===== config.mk =====
export PLATFORM = asap7
export DESIGN_NAME = clk_div_n
export DESIGN_NICKNAME = d
export VERILOG_FILES = /design/src/rtl/clk_div_pkg.sv /design/src/rtl/clk_div_cfg.sv /design/src/rtl/clk_div_n.sv
export SDC_FILE = /design/constraint.sdc
export NUM_CORES = 1
export LEC_CHECK = 0
export ABC_CLOCK_PERIOD_IN_PS = 880
export BUFFER_PORTS_ARGS = -buffer_cell BUFx2_ASAP7_75t_R
export CAP_MARGIN = 15
export CORE_ASPECT_RATIO = 1.75
export CORE_MARGIN = 1
export CORE_UTILIZATION = 56
export CORNER = TC
export CTS_BUF_LIST = BUFx16f_ASAP7_75t_R
export DETAILED_ROUTE_END_ITERATION = 12
export PLACE_DENSITY_LB_ADDON = 0.25
export SETUP_SLACK_MARGIN = 10.0
export SLEW_MARGIN = 25
export SYNTH_ARGS = -nofsm -noshare
export SYNTH_HDL_FRONTEND = slang
export SYNTH_HIERARCHICAL = 1
export SYNTH_MINIMUM_KEEP_SIZE = 0
export SYNTH_SLANG_ARGS = --single-unit

===== constraint.sdc =====
# times in ps, capacitances in fF
create_clock -name clk -period 880 [get_ports clk]
set_input_delay 132 -clock clk [delete_from_list [all_inputs] [get_ports clk]]
set_output_delay 132 -clock clk [all_outputs]
set_load 2 [all_outputs]

===== src/rtl/clk_div_pkg.sv =====
// Shared constants, request encoding and divisor helpers for the clk_div_n divider.
// Helper functions take 32-bit arguments, so WIDTH is limited to 32 bits.
package clk_div_pkg;

  localparam int CLK_DIV_DEFAULT_WIDTH = 8;

  // Decoded form of a divisor load request in the current cycle.
  typedef enum logic [1:0] {
    CFG_IDLE   = 2'd0,
    CFG_STAGE  = 2'd1,
    CFG_REJECT = 2'd2
  } cfg_req_e;

  // Cycles clk_out spends high per period: ceil(N/2).
  function automatic logic [31:0] high_time(input logic [31:0] n);
    return n - (n >> 1);
  endfunction

  function automatic logic is_valid_div(input logic [31:0] n);
    return (n != 32'd0);
  endfunction

endpackage


===== src/rtl/clk_div_cfg.sv =====
// Divisor configuration for clk_div_n: pending/active divisor registers,
// same-cycle bypass at period boundaries and rejection of a zero divisor.
module clk_div_cfg
  import clk_div_pkg::*;
#(
  parameter int WIDTH       = CLK_DIV_DEFAULT_WIDTH,
  parameter int DEFAULT_DIV = 11
) (
  input  logic             clk,
  input  logic             rst,
  input  logic             boundary,
  input  logic             div_load,
  input  logic [WIDTH-1:0] div_in,
  output logic [WIDTH-1:0] div_active,
  output logic [WIDTH-1:0] div_next,
  output logic             div_pending,
  output logic             cfg_err,
  output logic             apply
);

  localparam logic [WIDTH-1:0] DEF_DIV = WIDTH'(DEFAULT_DIV);

  cfg_req_e         req;
  logic [WIDTH-1:0] pend_val;

  always_comb begin
    req = CFG_IDLE;
    if (div_load) begin
      req = is_valid_div(32'(div_in)) ? CFG_STAGE : CFG_REJECT;
    end
  end

  // A load arriving on the boundary itself wins over an older pending value.
  always_comb begin
    div_next = div_active;
    apply    = 1'b0;
    if (boundary) begin
      if (req == CFG_STAGE) begin
        div_next = div_in;
        apply    = 1'b1;
      end else if (div_pending) begin
        div_next = pend_val;
        apply    = 1'b1;
      end
    end
  end

  always_ff @(posedge clk) begin
    if (rst) begin
      div_active  <= DEF_DIV;
      pend_val    <= DEF_DIV;
      div_pending <= 1'b0;
      cfg_err     <= 1'b0;
    end else begin
      cfg_err    <= (req == CFG_REJECT);
      div_active <= div_next;
      if (boundary) begin
        div_pending <= 1'b0;
      end else if (req == CFG_STAGE) begin
        pend_val    <= div_in;
        div_pending <= 1'b1;
      end
    end
  end

endmodule


===== src/rtl/clk_div_n.sv =====
// Runtime-programmable divide-by-N clock divider producing a near-50% clk_out,
// a period-start tick strobe and the current phase count.
module clk_div_n
  import clk_div_pkg::*;
#(
  parameter int WIDTH       = CLK_DIV_DEFAULT_WIDTH,
  parameter int DEFAULT_DIV = 11
) (
  input  logic             clk,
  input  logic             rst,
  input  logic             en,
  input  logic             clr,
  input  logic             div_load,
  input  logic [WIDTH-1:0] div_in,
  output logic             clk_out,
  output logic             tick,
  output logic [WIDTH-1:0] count,
  output logic [WIDTH-1:0] div_active,
  output logic             div_pending,
  output logic             cfg_err
);

  localparam logic [WIDTH-1:0] DEF_DIV = WIDTH'(DEFAULT_DIV);
  localparam logic [WIDTH-1:0] ONE     = WIDTH'(1);

  logic             terminal;
  logic             boundary;
  logic             apply;
  logic [WIDTH-1:0] div_next;
  logic [WIDTH-1:0] clr_div;
  logic [WIDTH-1:0] high;
  logic [WIDTH-1:0] count_inc;

  // clr outranks en, so a cleared cycle is never also treated as a wrap.
  assign terminal  = (count == div_active - ONE);
  assign boundary  = clr | (en & terminal);
  assign clr_div   = apply ? div_next : div_active;
  assign high      = WIDTH'(high_time(32'(div_active)));
  assign count_inc = count + ONE;

  clk_div_cfg #(
    .WIDTH       (WIDTH),
    .DEFAULT_DIV (DEFAULT_DIV)
  ) u_cfg (
    .clk         (clk),
    .rst         (rst),
    .boundary    (boundary),
    .div_load    (div_load),
    .div_in      (div_in),
    .div_active  (div_active),
    .div_next    (div_next),
    .div_pending (div_pending),
    .cfg_err     (cfg_err),
    .apply       (apply)
  );

  // Reset and clr park the phase on the terminal count so the next enabled edge starts a period.
  always_ff @(posedge clk) begin
    if (rst) begin
      count   <= DEF_DIV - ONE;
      clk_out <= 1'b0;
      tick    <= 1'b0;
    end else if (clr) begin
      count   <= clr_div - ONE;
      clk_out <= 1'b0;
      tick    <= 1'b0;
    end else if (en) begin
      if (terminal) begin
        count   <= '0;
        clk_out <= 1'b1;
        tick    <= 1'b1;
      end else begin
        count   <= count_inc;
        clk_out <= (count_inc < high);
        tick    <= 1'b0;
      end
    end else begin
      tick <= 1'b0;
    end
  end

endmodule


==> Yosys cells after proc, flatten, opt, wreduce, memory -nomap -nowiden <==
Index checks and enable logic that the tools add are counted.
{ "totals": {"regBits": 28, "inputBits": 13, "out_inout_bits": 20, "elab_cells": 39} }
{ "op_classes": {"add_sub_neg": 4, "n_lt_le_gt_ge": 1, "eq_ne": 3, "muxes": 14, "bitwise_logic": 4, "reduce_logical": 6} }
{ "ops": {"columns": ["cell", "n"], "rows": [
  ["$mux W8", 7],
  ["$sub A8 B1 Y8 const B", 2],
  ["$add A8 B1 Y8 const B", 1],
  ["$eq A8 B8 Y1", 1],
  ["$lt A8 B8 Y1", 1],
  ["$reduce_bool A8 Y1", 1],
  ["$sub A8 B7 Y8", 1],
  ["$mux W1", 5],
  ["$mux W2", 2],
  ["$reduce_or A2 Y1", 2],
  ["$reduce_or A3 Y1", 1],
  ["$eq A2 B1 Y1 const B", 1],
  ["$eq A2 B2 Y1 const B", 1],
  ["$not A1 Y1", 2],
  ["$reduce_and A2 Y1", 1],
  ["$reduce_bool A2 Y1", 1],
  ["$and A1 B1 Y1", 1],
  ["$or A1 B1 Y1", 1]
]} }

==> Logic depth before layout (Yosys ltp) <==
Gate-level depths: netlist of run 1.
{ "logic_depth": {"depth_word": 9, "ltp_mapped": 21, "mapped_depth_nobuf": 17} }

==> Modules after synthesis <==
The synthesis of run 1 kept the hierarchy.
{ "by_module_without_submodules": {"columns": ["module", "instances", "cells_per_inst", "area_per_inst_um2", "seq_area_each_um2"], "rows": [
  ["clk_div_n", 1, 179, 21.054, 2.916],
  ["clk_div_cfg", 1, 133, 16.548, 5.249]
]} }

==> Least setup slack after synthesis of run 1 <==
No wires, ideal clock.
{ "synth_path": {"kind": "register -> register", "start": "register u_cfg.div_active[2]", "end": "register count[6]", "setup_ps": 20.1, "t_arrival_ps": 642.2, "t_required_ps": 859.9, "slack_ps": 217.6, "path_stages_with_launch": 22, "path_buffers": 5, "period_less_slack_ps": 662.4, "path_cell_list": "DFFHQNx1 -> INVx1 -> BUFx6f -> OR5x1 -> XNOR2x1 -> OR4x1 -> AO21x1 -> BUFx6f -> NOR2x1 -> AO21x1 -> BUFx2 -> INVx1 -> AO21x2 -> BUFx6f -> INVx1 -> BUFx2 -> INVx1 -> AO21x1 -> OR5x1 -> XNOR2x2 -> AO21x1 -> OA211x2"} }
{ "synth_between": {"elab_chain_len": 8, "word_cells_on_any_way": 13, "classes_between": "add/sub (2); eq/ne (1); mux (8); bitwise (2)"} }
{ "synth_lines": {"columns": ["element", "line", "text"], "rows": [
  ["start: declaration", "clk_div_cfg.sv:14", "output logic [WIDTH-1:0] div_active,"],
  ["start signal: assignment", "clk_div_cfg.sv:56", "div_active <= div_next;"],
  ["$sub A8 B1 Y8", "clk_div_n.sv:35", "assign terminal = (count == div_active - ONE);"],
  ["$eq A8 B8 Y1", "clk_div_n.sv:35", null],
  ["$and A1 B1 Y1", "clk_div_n.sv:36", "assign boundary = clr | (en & terminal);"],
  ["$or A1 B1 Y1", "clk_div_n.sv:36", null],
  ["via boundary", "clk_div_n.sv:27", "logic boundary;"],
  ["$mux W1", "clk_div_cfg.sv:37", "if (boundary) begin"],
  ["via apply", "clk_div_n.sv:28", "logic apply;"],
  ["$mux W8", "clk_div_n.sv:37", "assign clr_div = apply ? div_next : div_active;"],
  ["$sub A8 B1 Y8", "clk_div_n.sv:64", "count <= clr_div - ONE;"],
  ["$mux W8", "clk_div_n.sv:63", "end else if (clr) begin"],
  ["end signal: assignment", "clk_div_n.sv:60", "count <= DEF_DIV - ONE;"],
  ["end signal: assignment", "clk_div_n.sv:64", null],
  ["end signal: assignment", "clk_div_n.sv:73", "count <= count_inc;"],
  ["end: declaration", "clk_div_n.sv:17", "output logic [WIDTH-1:0] count,"]
]} }
The timed path passes the listed nets, and every way through them passes these cells. The select of a mux whose other input is x is not followed.
A chain may end at the register's enable or synchronous reset.

==> Worst setup path in the final report of run 1 <==
Ends and elaborated chain as after synthesis.

==> reports/qor.tcl, run 1 <==
set qor(status) {completed}
set qor(asyncSetResetFlopFracSynth_pct) 0
set qor(cell_with_the_biggest_individual_delay_on_the_critical_path) {OR5x1_ASAP7_75t_R}
set qor(min_period_over_period_pct) 82.0
set qor(yosys.area.top_type) {DFFHQNx1_ASAP7_75t_R}
set qor(worstSkewPairLatency_ps) 38
set qor(total_count_of_hold_check_failures_in_the_final_report) 0
set qor(floorplan.core_area_um2) 64.8
set qor(hpwlAfterDp_um) 620
set qor(final_net_count) 340
set qor(drt_drc_violations_left) 0
set qor(power.ir.vdd_worst_uv) 1170
set qor(clock_tree.root_cell) {BUFx16f_ASAP7_75t_R}
set qor(setup_repair_bufs_after_cts) 0
set qor(rows) 39
set qor(setup_viol) 0
set qor(n_antenna_cell) 0
set qor(synth.cell_area_um2) 37.6
set qor(first_global_vias) 2679
set qor(floorplan.die.height_um) 12.8
set qor(synthDominantCellAreaShare_pct) 21.7
set qor(clock_net_sink_count) 28
set qor(yosys.area_share.xor_xnor_pct) 11.1
set qor(synth_adder_area_share_pct) 0.349
set qor(timing_max_transition_violations_final) 0
set qor(synth_nets) 325
set qor(max_slew_margin_pct) 65.7
set qor(grt_setup_unrepaired) {no}
set qor(maximum_number_of_pins_on_one_net_before_global_route_repair) 21
set qor(commonest_cells_after_routing_fill_and_taps_aside) {OA211x2_ASAP7_75t_R (33), BUFx2_ASAP7_75t_R (32), INVx1_ASAP7_75t_R (30)}
set qor(post_synth.cell_area_avg_um2) 0.121
set qor(cp-start-kind) {flop}
set qor(globalRouteOverflowTotal) 0
set qor(layout_commonest_cell) {OA211x2_ASAP7_75t_R}
set qor(cp.required_ps) 906
set qor(post_layout_nonfiller_instances) 403
set qor(clock-skew-final_ps) 1.71
set qor(floorplan.die.width_um) 8.19
set qor(global_route_wire_length_before_repair_mm) 1.22
set qor(crit_path_end_kind) {flop}
set qor(most_area_consuming_cells_after_synthesis) {DFFHQNx1_ASAP7_75t_R (22%), OA211x2_ASAP7_75t_R (10%), XNOR2x2_ASAP7_75t_R (9.4%), OAI21x1_ASAP7_75t_R (5.3%), NAND2x1_ASAP7_75t_R (5.1%)}
set qor(wire_per_inst_um) 1.90
set qor(clk_pin_slew_ps) 12
set qor(postSynth.topFlopCell) {DFFHQNx1_ASAP7_75t_R}
set qor(crit_fanout) 19
set qor(synthesis.instances) 312
set qor(grt_use_total_pct) 8.99
set qor(power.leakage_nw) 34.5
set qor(ys_seq_area_share_pct) 21.7
set qor(rd_place_congestion) 0.534
set qor(drt-vias-per-instance) 6.95
set qor(post_synth_num_cell_types) 36
set qor(cpPeakStageDelay_ps) 68
set qor(detailroute.via_count) 2801
set qor(totalWireLength_um) 764
set qor(floorplan.die_area_um2) 105
set qor(cts_hold_buffers) 0
set qor(cts_htree_levels) 1
set qor(main_combinational_cell_family_by_area_after_synthesis) {compound AO/OA/AOI/OAI gates}
set qor(fillerInstances) 400
set qor(timing_worst_slew_pin_value_ps) 110
set qor(hp-class) {flop to flop}
set qor(cts_tree) {built}
set qor(drt_first_iter_violations) 42
set qor(post_cts_resize_count) 0
set qor(yosysWarnings) 33
set qor(ios) 33
set qor(synthSimpleGateAreaFrac_pct) 25.7
set qor(total_of_flip_flops_plus_latches_after_synthesis) 28
set qor(maxClockFrequency_mhz) 1390
set qor(total_clock_buffers_created_by_cts) 3
set qor(worst_ep_arrival_time_ps) 748
set qor(synth_compound_gate_area_share_pct) 32.3
set qor(initial_core_util_pct) 58.0
set qor(drt_first_pass_iters) 3
set qor(io_buffers) 32
set qor(critical_path.cell_chain) {INVx1 > OR5x1 > XNOR2x1 > OR4x1 > AO21x1 > NOR2x1 > AO21x1 > BUFx3 > INVx1 > AO21x2 > INVx1 > INVx1 > AO21x1 > OR5x1 > XNOR2x2 > AO21x1 > OA211x2}
set qor(final_antenna_net_count) 0
set qor(powerDensity_nw_per_um2) 3240
set qor(placed_cells_incl_taps) 400
set qor(clk_path_buf_depth) 2
set qor(crit_type) {flop to flop}
set qor(fraction_of_final_layout_cells_sized_beyond_drive_strength_1_pct) 44.3
set qor(maxcap_viol_count) 0
set qor(timing.final.crit_period_ps) 721
set qor(final.setup.tns_ps) 0
set qor(area_delta_synth_final_pct) 9.73
-- flip-flops by register name, indices dropped and copies added (netlist names) --
signal and count:
clk_out 1, count 8, tick 1, u_cfg/div_pending 1, u_cfg/div_active 8, u_cfg/pend_val 8
u_cfg/cfg_err 1
-- kinds of logic (layout without fill, tap and decap cells) --
logic type,count (synthesis),count (layout)
and+or+nand+nor,103,103
AOI/OAI and AO/OA,101,101
buffers and inverters,53,66
DFF,28,28
xor gates and xnor gates,26,26
adders and majority gates,1,1
-- worst max-delay path, delay by kind of cell (launching register included) --
kind	cells	cell delay, ps
buffers and inverters	5	189
AO/OA/AOI/OAI	6	205
AND/OR/NAND/NOR	4	187
flip-flops	1	61
XOR/XNOR	2	60
-- power by group --
group          internal (mW)  switching (mW)
logic                 0.0247          0.0254
registers             0.0421         0.00413
clock network         0.0237          0.0136
total                 0.0906          0.0432
-- path summary, 6_finish.rpt --
kind | from | endpoint | slack [ps] | depth (start not counted)
worst min-delay path | u_cfg/div_active[4] | u_cfg/div_active[4] | 66 | 1
worst min register to register | u_cfg/div_active[4] | u_cfg/div_active[4] | 66 | 1
worst max-delay path | u_cfg/div_active[2] | count[6] | 159 | 17
worst max register to register | u_cfg/div_active[2] | count[6] | 159 | 17
-- stage by stage --
| stage | setup slack [ps] | total power, mW | cell area, um^2 | hold WS, ps | util [%] |
|---|---|---|---|---|---|
| 2_1_floorplan | 218 | 0.0915 | 37.6 | 62.7 | - |
| 3_3_place_gp | 171 | 0.0969 | 40.3 | 64.5 | 62.2 |
| 3_5_place_dp | 161 | 0.0973 | 40.3 | 65.5 | 62.2 |
| 4_1_cts | 163 | 0.134 | 41.3 | 65.7 | 63.7 |
| 5_1_grt | 134 | 0.137 | 41.3 | 69.0 | 63.7 |
| 6_report | 159 | 0.134 | 41.3 | 66.3 | 63.7 |
-- cells in the mapped netlist, types with 10 or more instances --
| master | instances |
|---|---|
| OR2x2_ASAP7_75t_R | 10 |
| OR4x1_ASAP7_75t_R | 13 |
| NAND2x1_ASAP7_75t_R | 22 |
| OAI21x1_ASAP7_75t_R | 17 |
| INVx1_ASAP7_75t_R | 30 |
| BUFx2_ASAP7_75t_R | 17 |
| XNOR2x2_ASAP7_75t_R | 22 |
| OA211x2_ASAP7_75t_R | 33 |
| AND2x2_ASAP7_75t_R | 16 |
| DFFHQNx1_ASAP7_75t_R | 28 |
| AO21x1_ASAP7_75t_R | 17 |
-- layout make-up --
cell class | instances | area, um^2 | area share [%]
Clock buffer | 3 | 0.962 | 2.33
Inverter | 30 | 1.31 | 3.18
Timing Repair Buffer | 33 | 2.42 | 5.87
Multi-Input combinational cell | 231 | 26.1 | 63.3
Tap cell | 78 | 2.27 | 5.51
Sequential cell | 28 | 8.16 | 19.8
-- per-layer routing --
metal,wire (um),GRT usage [%]
M7,0,0
M6,0,0
M5,16,2.20
M4,44,2.25
M3,476,23.6
M2,226,14.6
Note: power is estimated with default switching activity, not from simulation.
==> inputs of run 2 (changes only) <==
--- a/config.mk
+++ b/config.mk
@@ -5,7 +5,7 @@
 export SDC_FILE = /design/constraint.sdc
 export NUM_CORES = 1
 export LEC_CHECK = 0
-export ABC_CLOCK_PERIOD_IN_PS = 880
+export ABC_CLOCK_PERIOD_IN_PS = 690
 export BUFFER_PORTS_ARGS = -buffer_cell BUFx2_ASAP7_75t_R
 export CAP_MARGIN = 15
 export CORE_ASPECT_RATIO = 1.75
==> constraint.sdc (replaced) <==
# times in ps, capacitances in fF
create_clock -name clk -period 690 [get_ports clk]
set_input_delay 103.5 -clock clk [delete_from_list [all_inputs] [get_ports clk]]
set_output_delay 103.5 -clock clk [all_outputs]
set_load 2 [all_outputs]
==> run 2 against run 1 <==
- sequential share of layout area is 0.29 points lower
- core utilization is 0.94 points higher
- final cell count is 1.7% higher
- wire length is 3.8% higher
- non-clock buffer count is 7 higher
- die area stayed put
- sequential power is 27% higher
- critical endpoint unchanged
- critical path depth is 1 higher
- largest power group unchanged
- global-route usage is 0.33 points higher
- cell area is 1.5% higher
==> reports/qor.tcl, run 2 (same netlist as run 1, synthesis figures left out) <==
set qor(n_antenna_cell) 0
set qor(drt_drc_violations_left) 0
set qor(status) {completed}
set qor(reg_top3) {count (8), u_cfg/div_active (8), u_cfg/pend_val (8)}
set qor(initial_core_util_pct) 58.0
set qor(floorplan.core_area_um2) 64.8
set qor(floorplan.die_area_um2) 105
set qor(total_count_of_hold_check_failures_in_the_final_report) 0
set qor(floorplan.die.width_um) 8.19
set qor(power_switching_share_pct) 32.3
set qor(cts_hold_buffers) 0
set qor(drt_first_pass_iters) 5
set qor(fin_util_pct) 64.6
set qor(timing_max_transition_violations_final) 0
set qor(grt_most_used_layer) {M3}
set qor(cts_htree_levels) 1
set qor(totalWireLength_um) 793
set qor(comb_power_share_pct) 38.6
set qor(power.ir.vdd_worst_uv) 1400
set qor(max_slew_margin_pct) 65.1
set qor(timing.final.crit_period_ps) 617
set qor(post_layout_nonfiller_instances) 410
set qor(wire_per_inst_um) 1.93
set qor(internal-power_mw) 0.117
set qor(setup_viol) 0
set qor(cp-start-kind) {flop}
set qor(grt_use_m2_pct) 15.3
set qor(total_clock_buffers_created_by_cts) 3
set qor(m4_usage_pct) 1.93
set qor(length_of_routed_m3_wiring_um) 495
set qor(hpwlAfterDp_um) 639
set qor(final_antenna_net_count) 0
set qor(globalRouteOverflowTotal) 0
set qor(floorplan.die.height_um) 12.8
set qor(hold_slack_ps) 65.5
set qor(commonest_cells_after_routing_fill_and_taps_aside) {OA211x2_ASAP7_75t_R (33), BUFx2_ASAP7_75t_R (32), INVx1_ASAP7_75t_R (30)}
set qor(clock_net_sink_count) 28
set qor(cts_tree) {built}
set qor(powerDensity_nw_per_um2) 4130
set qor(totalPowerFinal_mw) 0.173
set qor(ios) 33
set qor(clock_tree.root_cell) {BUFx16f_ASAP7_75t_R}
set qor(setup_repair_bufs_after_cts) 0
set qor(worstSkewPairLatency_ps) 39
set qor(area_delta_synth_final_pct) 11.4
set qor(placed_cells_incl_taps) 407
set qor(share_clk_of_total_power_pct) 27.4
set qor(min_period_over_period_pct) 89.4
set qor(maxcap_viol_count) 0
set qor(final.setup.tns_ps) 0
set qor(drt-vias-per-instance) 6.98
set qor(m4RoutedLength_um) 45
set qor(first_global_vias) 2769
set qor(hp-class) {flop to flop}
set qor(grt_use_total_pct) 9.32
set qor(m2_length_um) 234
set qor(worst_ep_arrival_time_ps) 644
set qor(crit_fanout) 18
set qor(rd_place_congestion) 0.531
set qor(global_route_wire_length_before_repair_mm) 1.27
set qor(clk_path_buf_depth) 2
set qor(timing_worst_slew_pin_value_ps) 112
set qor(drt_first_iter_violations) 58
set qor(crit_path_end_kind) {flop}
set qor(rows) 39
set qor(io_buffers) 32
set qor(maxClockFrequency_mhz) 1620
set qor(detailroute.via_count) 2861
set qor(final_net_count) 347
set qor(maximum_number_of_pins_on_one_net_before_global_route_repair) 21
set qor(p_switching_mw) 0.0559
set qor(clock-skew-final_ps) 3.53
set qor(cp.required_ps) 717
set qor(seqPwrFrac_pct) 34.0
set qor(power.leakage_nw) 35.5
set qor(grt_util_m3_pct) 24.9
set qor(post_cts_resize_count) 0
set qor(crit_type) {flop to flop}
set qor(layout_commonest_cell) {OA211x2_ASAP7_75t_R}
set qor(grt_setup_unrepaired) {no}
set qor(clk_pin_slew_ps) 15
set qor(fraction_of_final_layout_cells_sized_beyond_drive_strength_1_pct) 45.5
run 2: cell count changes in the layout (fill, tap and decap cells not counted), sizes merged:
cell	delta
BUF	+7
run 2: through the flow:
stage               cell area (um^2)  setup slack (ps)
global route                    41.9              57.6
CTS                             41.9              79.8
global placement                40.9              81.7
finish                          41.9              73.2
detailed placement              40.9              75.6
floorplan                       37.6              27.6
run 2: cell type report:
class | instances | area (um^2)
sequential | 28 | 8.16
inverter | 30 | 1.31
clock buffer | 3 | 0.962
timing repair buffer | 40 | 3.03
multi-input combinational | 231 | 26.1
tap | 78 | 2.27
fill | 386 | 22.9
run 2: path summary, 6_finish.rpt:
path | start | to | slack [ps] | cells past startpoint
worst min-delay path | u_cfg/div_active[5] | u_cfg/div_active[5] | 65 | 1
worst max-delay path | u_cfg/div_active[4] | count[6] | 73 | 18
worst max register to register | u_cfg/div_active[4] | count[6] | 73 | 18
worst min register to register | u_cfg/div_active[5] | u_cfg/div_active[5] | 65 | 1
run 2: critical path, cell delays in order (launching register included):
cell                  delay, ps
DFFHQNx1_ASAP7_75t_R         62
INVx1_ASAP7_75t_R            34
OR5x1_ASAP7_75t_R            60
OR3x1_ASAP7_75t_R            36
XNOR2x2_ASAP7_75t_R          29
NAND2x1_ASAP7_75t_R          15
NOR2x1_ASAP7_75t_R           16
AO21x1_ASAP7_75t_R           26
BUFx3_ASAP7_75t_R            36
AND2x2_ASAP7_75t_R           31
OAI21x1_ASAP7_75t_R          11
AND3x1_ASAP7_75t_R           37
NOR2x1_ASAP7_75t_R           18
OR2x2_ASAP7_75t_R            25
OA21x2_ASAP7_75t_R           30
OR5x1_ASAP7_75t_R            59
XNOR2x2_ASAP7_75t_R          33
AO21x1_ASAP7_75t_R           18
OA211x2_ASAP7_75t_R          25
run 2: power by group through the flow:
stage | registers, mW | logic, mW | clock network (mW)
final | 0.0588 | 0.0669 | 0.0474
after global routing | 0.0591 | 0.0694 | 0.0487
after detailed placement | 0.0601 | 0.0665 | 0
after CTS | 0.0589 | 0.0667 | 0.0474
after floorplan | 0.0580 | 0.0587 | 0
after global placement | 0.0601 | 0.0660 | 0
run 2: per-layer routing:
| layer | vias up | part of all wire [%] |
|---|---|---|
| M5 | 0 | 2.3 |
| M7 | - | 0 |
| M1 | 1161 | - |
| M6 | 0 | 0 |
| M3 | 120 | 62 |
| M2 | 1562 | 30 |
| M4 | 18 | 5.7 |
==> inputs of run 3 (changes only) <==
--- a/config.mk
+++ b/config.mk
@@ -10,7 +10,7 @@
 export CAP_MARGIN = 15
 export CORE_ASPECT_RATIO = 1.75
 export CORE_MARGIN = 1
-export CORE_UTILIZATION = 56
+export CORE_UTILIZATION = 55
 export CORNER = TC
 export CTS_BUF_LIST = BUFx16f_ASAP7_75t_R
 export DETAILED_ROUTE_END_ITERATION = 12
==> run 3 against run 2 <==
- clock-buffer cell count did not move
- clock skew is 1.4 ps lower
- critical path depth unchanged
- cell area grew 0.49%
- combinational power about the same
- maximum frequency is 1.8% higher
- non-clock buffer count increased by 1
- register-to-register slack gained 11 ps
- flip-flop and latch count unchanged
- clock power rose by 3%
- worst hold slack worse by 0.076 ps
- final cell count rose by 0.98%
- critical path type unchanged
- largest cell class unchanged
==> reports/qor.tcl, run 3 (same netlist as run 1, synthesis figures left out) <==
set qor(status) {completed}
set qor(worst-path-buf-inv) 2
set qor(comb_power_share_pct) 38.3
set qor(hp-class) {flop to flop}
set qor(rows) 40
set qor(power_switching_share_pct) 32.5
set qor(power.leakage_nw) 35.7
set qor(detailroute.via_count) 2867
set qor(drt-vias-per-instance) 6.93
set qor(final.setup.tns_ps) 0
set qor(clock_net_sink_count) 28
set qor(cp-start-kind) {flop}
set qor(fraction_of_final_layout_cells_sized_beyond_drive_strength_1_pct) 45.8
set qor(grt_setup_unrepaired) {no}
set qor(reg2reg_from) {u_cfg/div_active[2]}
set qor(floorplan.die.height_um) 12.9
set qor(totalPowerFinal_mw) 0.174
set qor(floorplan.die_area_um2) 107
set qor(ios) 33
set qor(crit_path_end_kind) {flop}
set qor(maxcap_viol_count) 0
set qor(drt_first_pass_iters) 3
set qor(share_clk_of_total_power_pct) 27.9
set qor(floorplan.core_area_um2) 67.1
set qor(first_global_vias) 2697
set qor(setup_repair_bufs_after_cts) 0
set qor(worst-path-stages) 18
set qor(powerDensity_nw_per_um2) 4150
set qor(final_net_count) 348
set qor(commonest_cells_after_routing_fill_and_taps_aside) {OA211x2_ASAP7_75t_R (33), BUFx2_ASAP7_75t_R (32), INVx1_ASAP7_75t_R (30)}
set qor(ff2ff_setup_slack_ps) 84
set qor(setup.worst_path.end) {count[6]}
set qor(final_antenna_net_count) 0
set qor(wire_per_inst_um) 1.89
set qor(crit_type) {flop to flop}
set qor(total_count_of_hold_check_failures_in_the_final_report) 0
set qor(post_layout_nonfiller_instances) 414
set qor(maximum_number_of_pins_on_one_net_before_global_route_repair) 21
set qor(cts_tree) {built}
set qor(worstSkewPairLatency_ps) 38
set qor(drt_first_iter_violations) 41
set qor(internal-power_mw) 0.118
set qor(fin_util_pct) 62.7
set qor(cts_hold_buffers) 0
set qor(dp_slack_ps) 82.6
set qor(setup.worst_path.start) {u_cfg/div_active[2]}
set qor(seqPwrFrac_pct) 33.7
set qor(clk_path_buf_depth) 2
set qor(cts_htree_levels) 1
set qor(min_period_over_period_pct) 87.8
set qor(setup_ws_final_ps) 84.3
set qor(cp.required_ps) 717
set qor(reg_top3) {count (8), u_cfg/div_active (8), u_cfg/pend_val (8)}
set qor(clk_pin_slew_ps) 13
set qor(global_route_wire_length_before_repair_mm) 1.24
set qor(io_buffers) 32
set qor(cpPeakStageDelay_ps) 61
set qor(reg2reg_to) {count[6]}
set qor(timing_worst_slew_pin_value_ps) 110
set qor(layout.cell_area.non_filler_um2) 42.1
set qor(cell_with_the_biggest_individual_delay_on_the_critical_path) {DFFHQNx1_ASAP7_75t_R}
set qor(layout_commonest_cell) {OA211x2_ASAP7_75t_R}
set qor(n_antenna_cell) 0
set qor(clock_tree.root_cell) {BUFx16f_ASAP7_75t_R}
set qor(setup_viol) 0
set qor(clock-skew-final_ps) 2.11
set qor(power.ir.vdd_worst_uv) 2070
set qor(critical_path.cell_chain) {INVx1 > OR5x1 > OR3x1 > XNOR2x2 > NAND2x1 > NOR2x1 > AO21x1 > BUFx3 > AND2x2 > OAI21x1 > AND3x1 > NOR2x1 > OR2x2 > OA21x2 > OR5x1 > XNOR2x2 > AO21x1 > OA211x2}
set qor(drt_drc_violations_left) 0
set qor(critical_path.top_delay_family) {simple AND/OR/NAND/NOR gates}
set qor(postPlaceCellArea_um2) 41.1
set qor(hpwlAfterDp_um) 631
set qor(placed_cells_incl_taps) 410
set qor(post_cts_resize_count) 0
set qor(crit_fanout) 17
set qor(area_delta_synth_final_pct) 11.9
set qor(rr_worst_depth) 18
set qor(p_switching_mw) 0.0567
set qor(timing.final.crit_period_ps) 606
set qor(max_slew_margin_pct) 65.5
set qor(worst_ep_arrival_time_ps) 633
set qor(hold_slack_ps) 65.4
set qor(grt_use_total_pct) 9.26
set qor(initial_core_util_pct) 56.1
set qor(totalWireLength_um) 784
set qor(floorplan.die.width_um) 8.25
set qor(rd_place_congestion) 0.527
set qor(maxClockFrequency_mhz) 1650
set qor(globalRouteOverflowTotal) 0
set qor(timing_max_transition_violations_final) 0
set qor(total_clock_buffers_created_by_cts) 3
==> run 3: cell types whose count changed in the layout (fill, tap and decap cells not counted) <==
cell / delta
INVx2_ASAP7_75t_R: +1
BUFx3_ASAP7_75t_R: +1
==> run 3: how the worst min path moves through the flow <==
stage,startpoint,slack (ps),depth (start not counted),endpoint
after CTS,u_cfg/div_active[5],65,1,u_cfg/div_active[5]
after global placement,u_cfg/div_active[4],65,1,u_cfg/div_active[4]
final,u_cfg/div_active[2],65,1,u_cfg/div_active[2]
after floorplan,u_cfg/div_active[2],63,1,u_cfg/div_active[2]
after global routing,u_cfg/div_active[5],67,1,u_cfg/div_active[5]
after detailed placement,u_cfg/div_active[5],65,1,u_cfg/div_active[5]
==> run 3: final cells by class <==
type	count	area [um^2]
Sequential cell	28	8.16
Clock inverter	1	0.0583
Multi-Input combinational cell	231	26.1
Clock buffer	3	0.962
Fill cell	379	25.0
Tap cell	80	2.33
Timing Repair Buffer	41	3.12
Inverter	30	1.31
==> run 3: worst register-to-register path, delay by kind of cell (launching register included) <==
family | cells | stage delay [ps]
AND/OR/NAND/NOR | 9 | 304
XOR/XNOR | 2 | 63
buffers and inverters | 2 | 53
AO/OA/AOI/OAI | 5 | 113
flip-flops | 1 | 61
==> run 3: power by group through the flow <==
stage                     Sequential, mW  Clock [mW]  Combinational [mW]
after floorplan                   0.0580           0              0.0587
after global placement            0.0601           0              0.0664
after detailed placement          0.0601           0              0.0666
after CTS                         0.0589      0.0489              0.0668
after global routing              0.0592      0.0503              0.0697
final                             0.0589      0.0487              0.0669
==> run 3: layer usage <==
| layer | wire (um) | GRT usage, % |
|---|---|---|
| M2 | 233 | 14.7 |
| M3 | 478 | 24.0 |
| M4 | 43 | 2.22 |
| M5 | 29 | 3.17 |
| M6 | 0 | 0 |
| M7 | 0 | 0 |
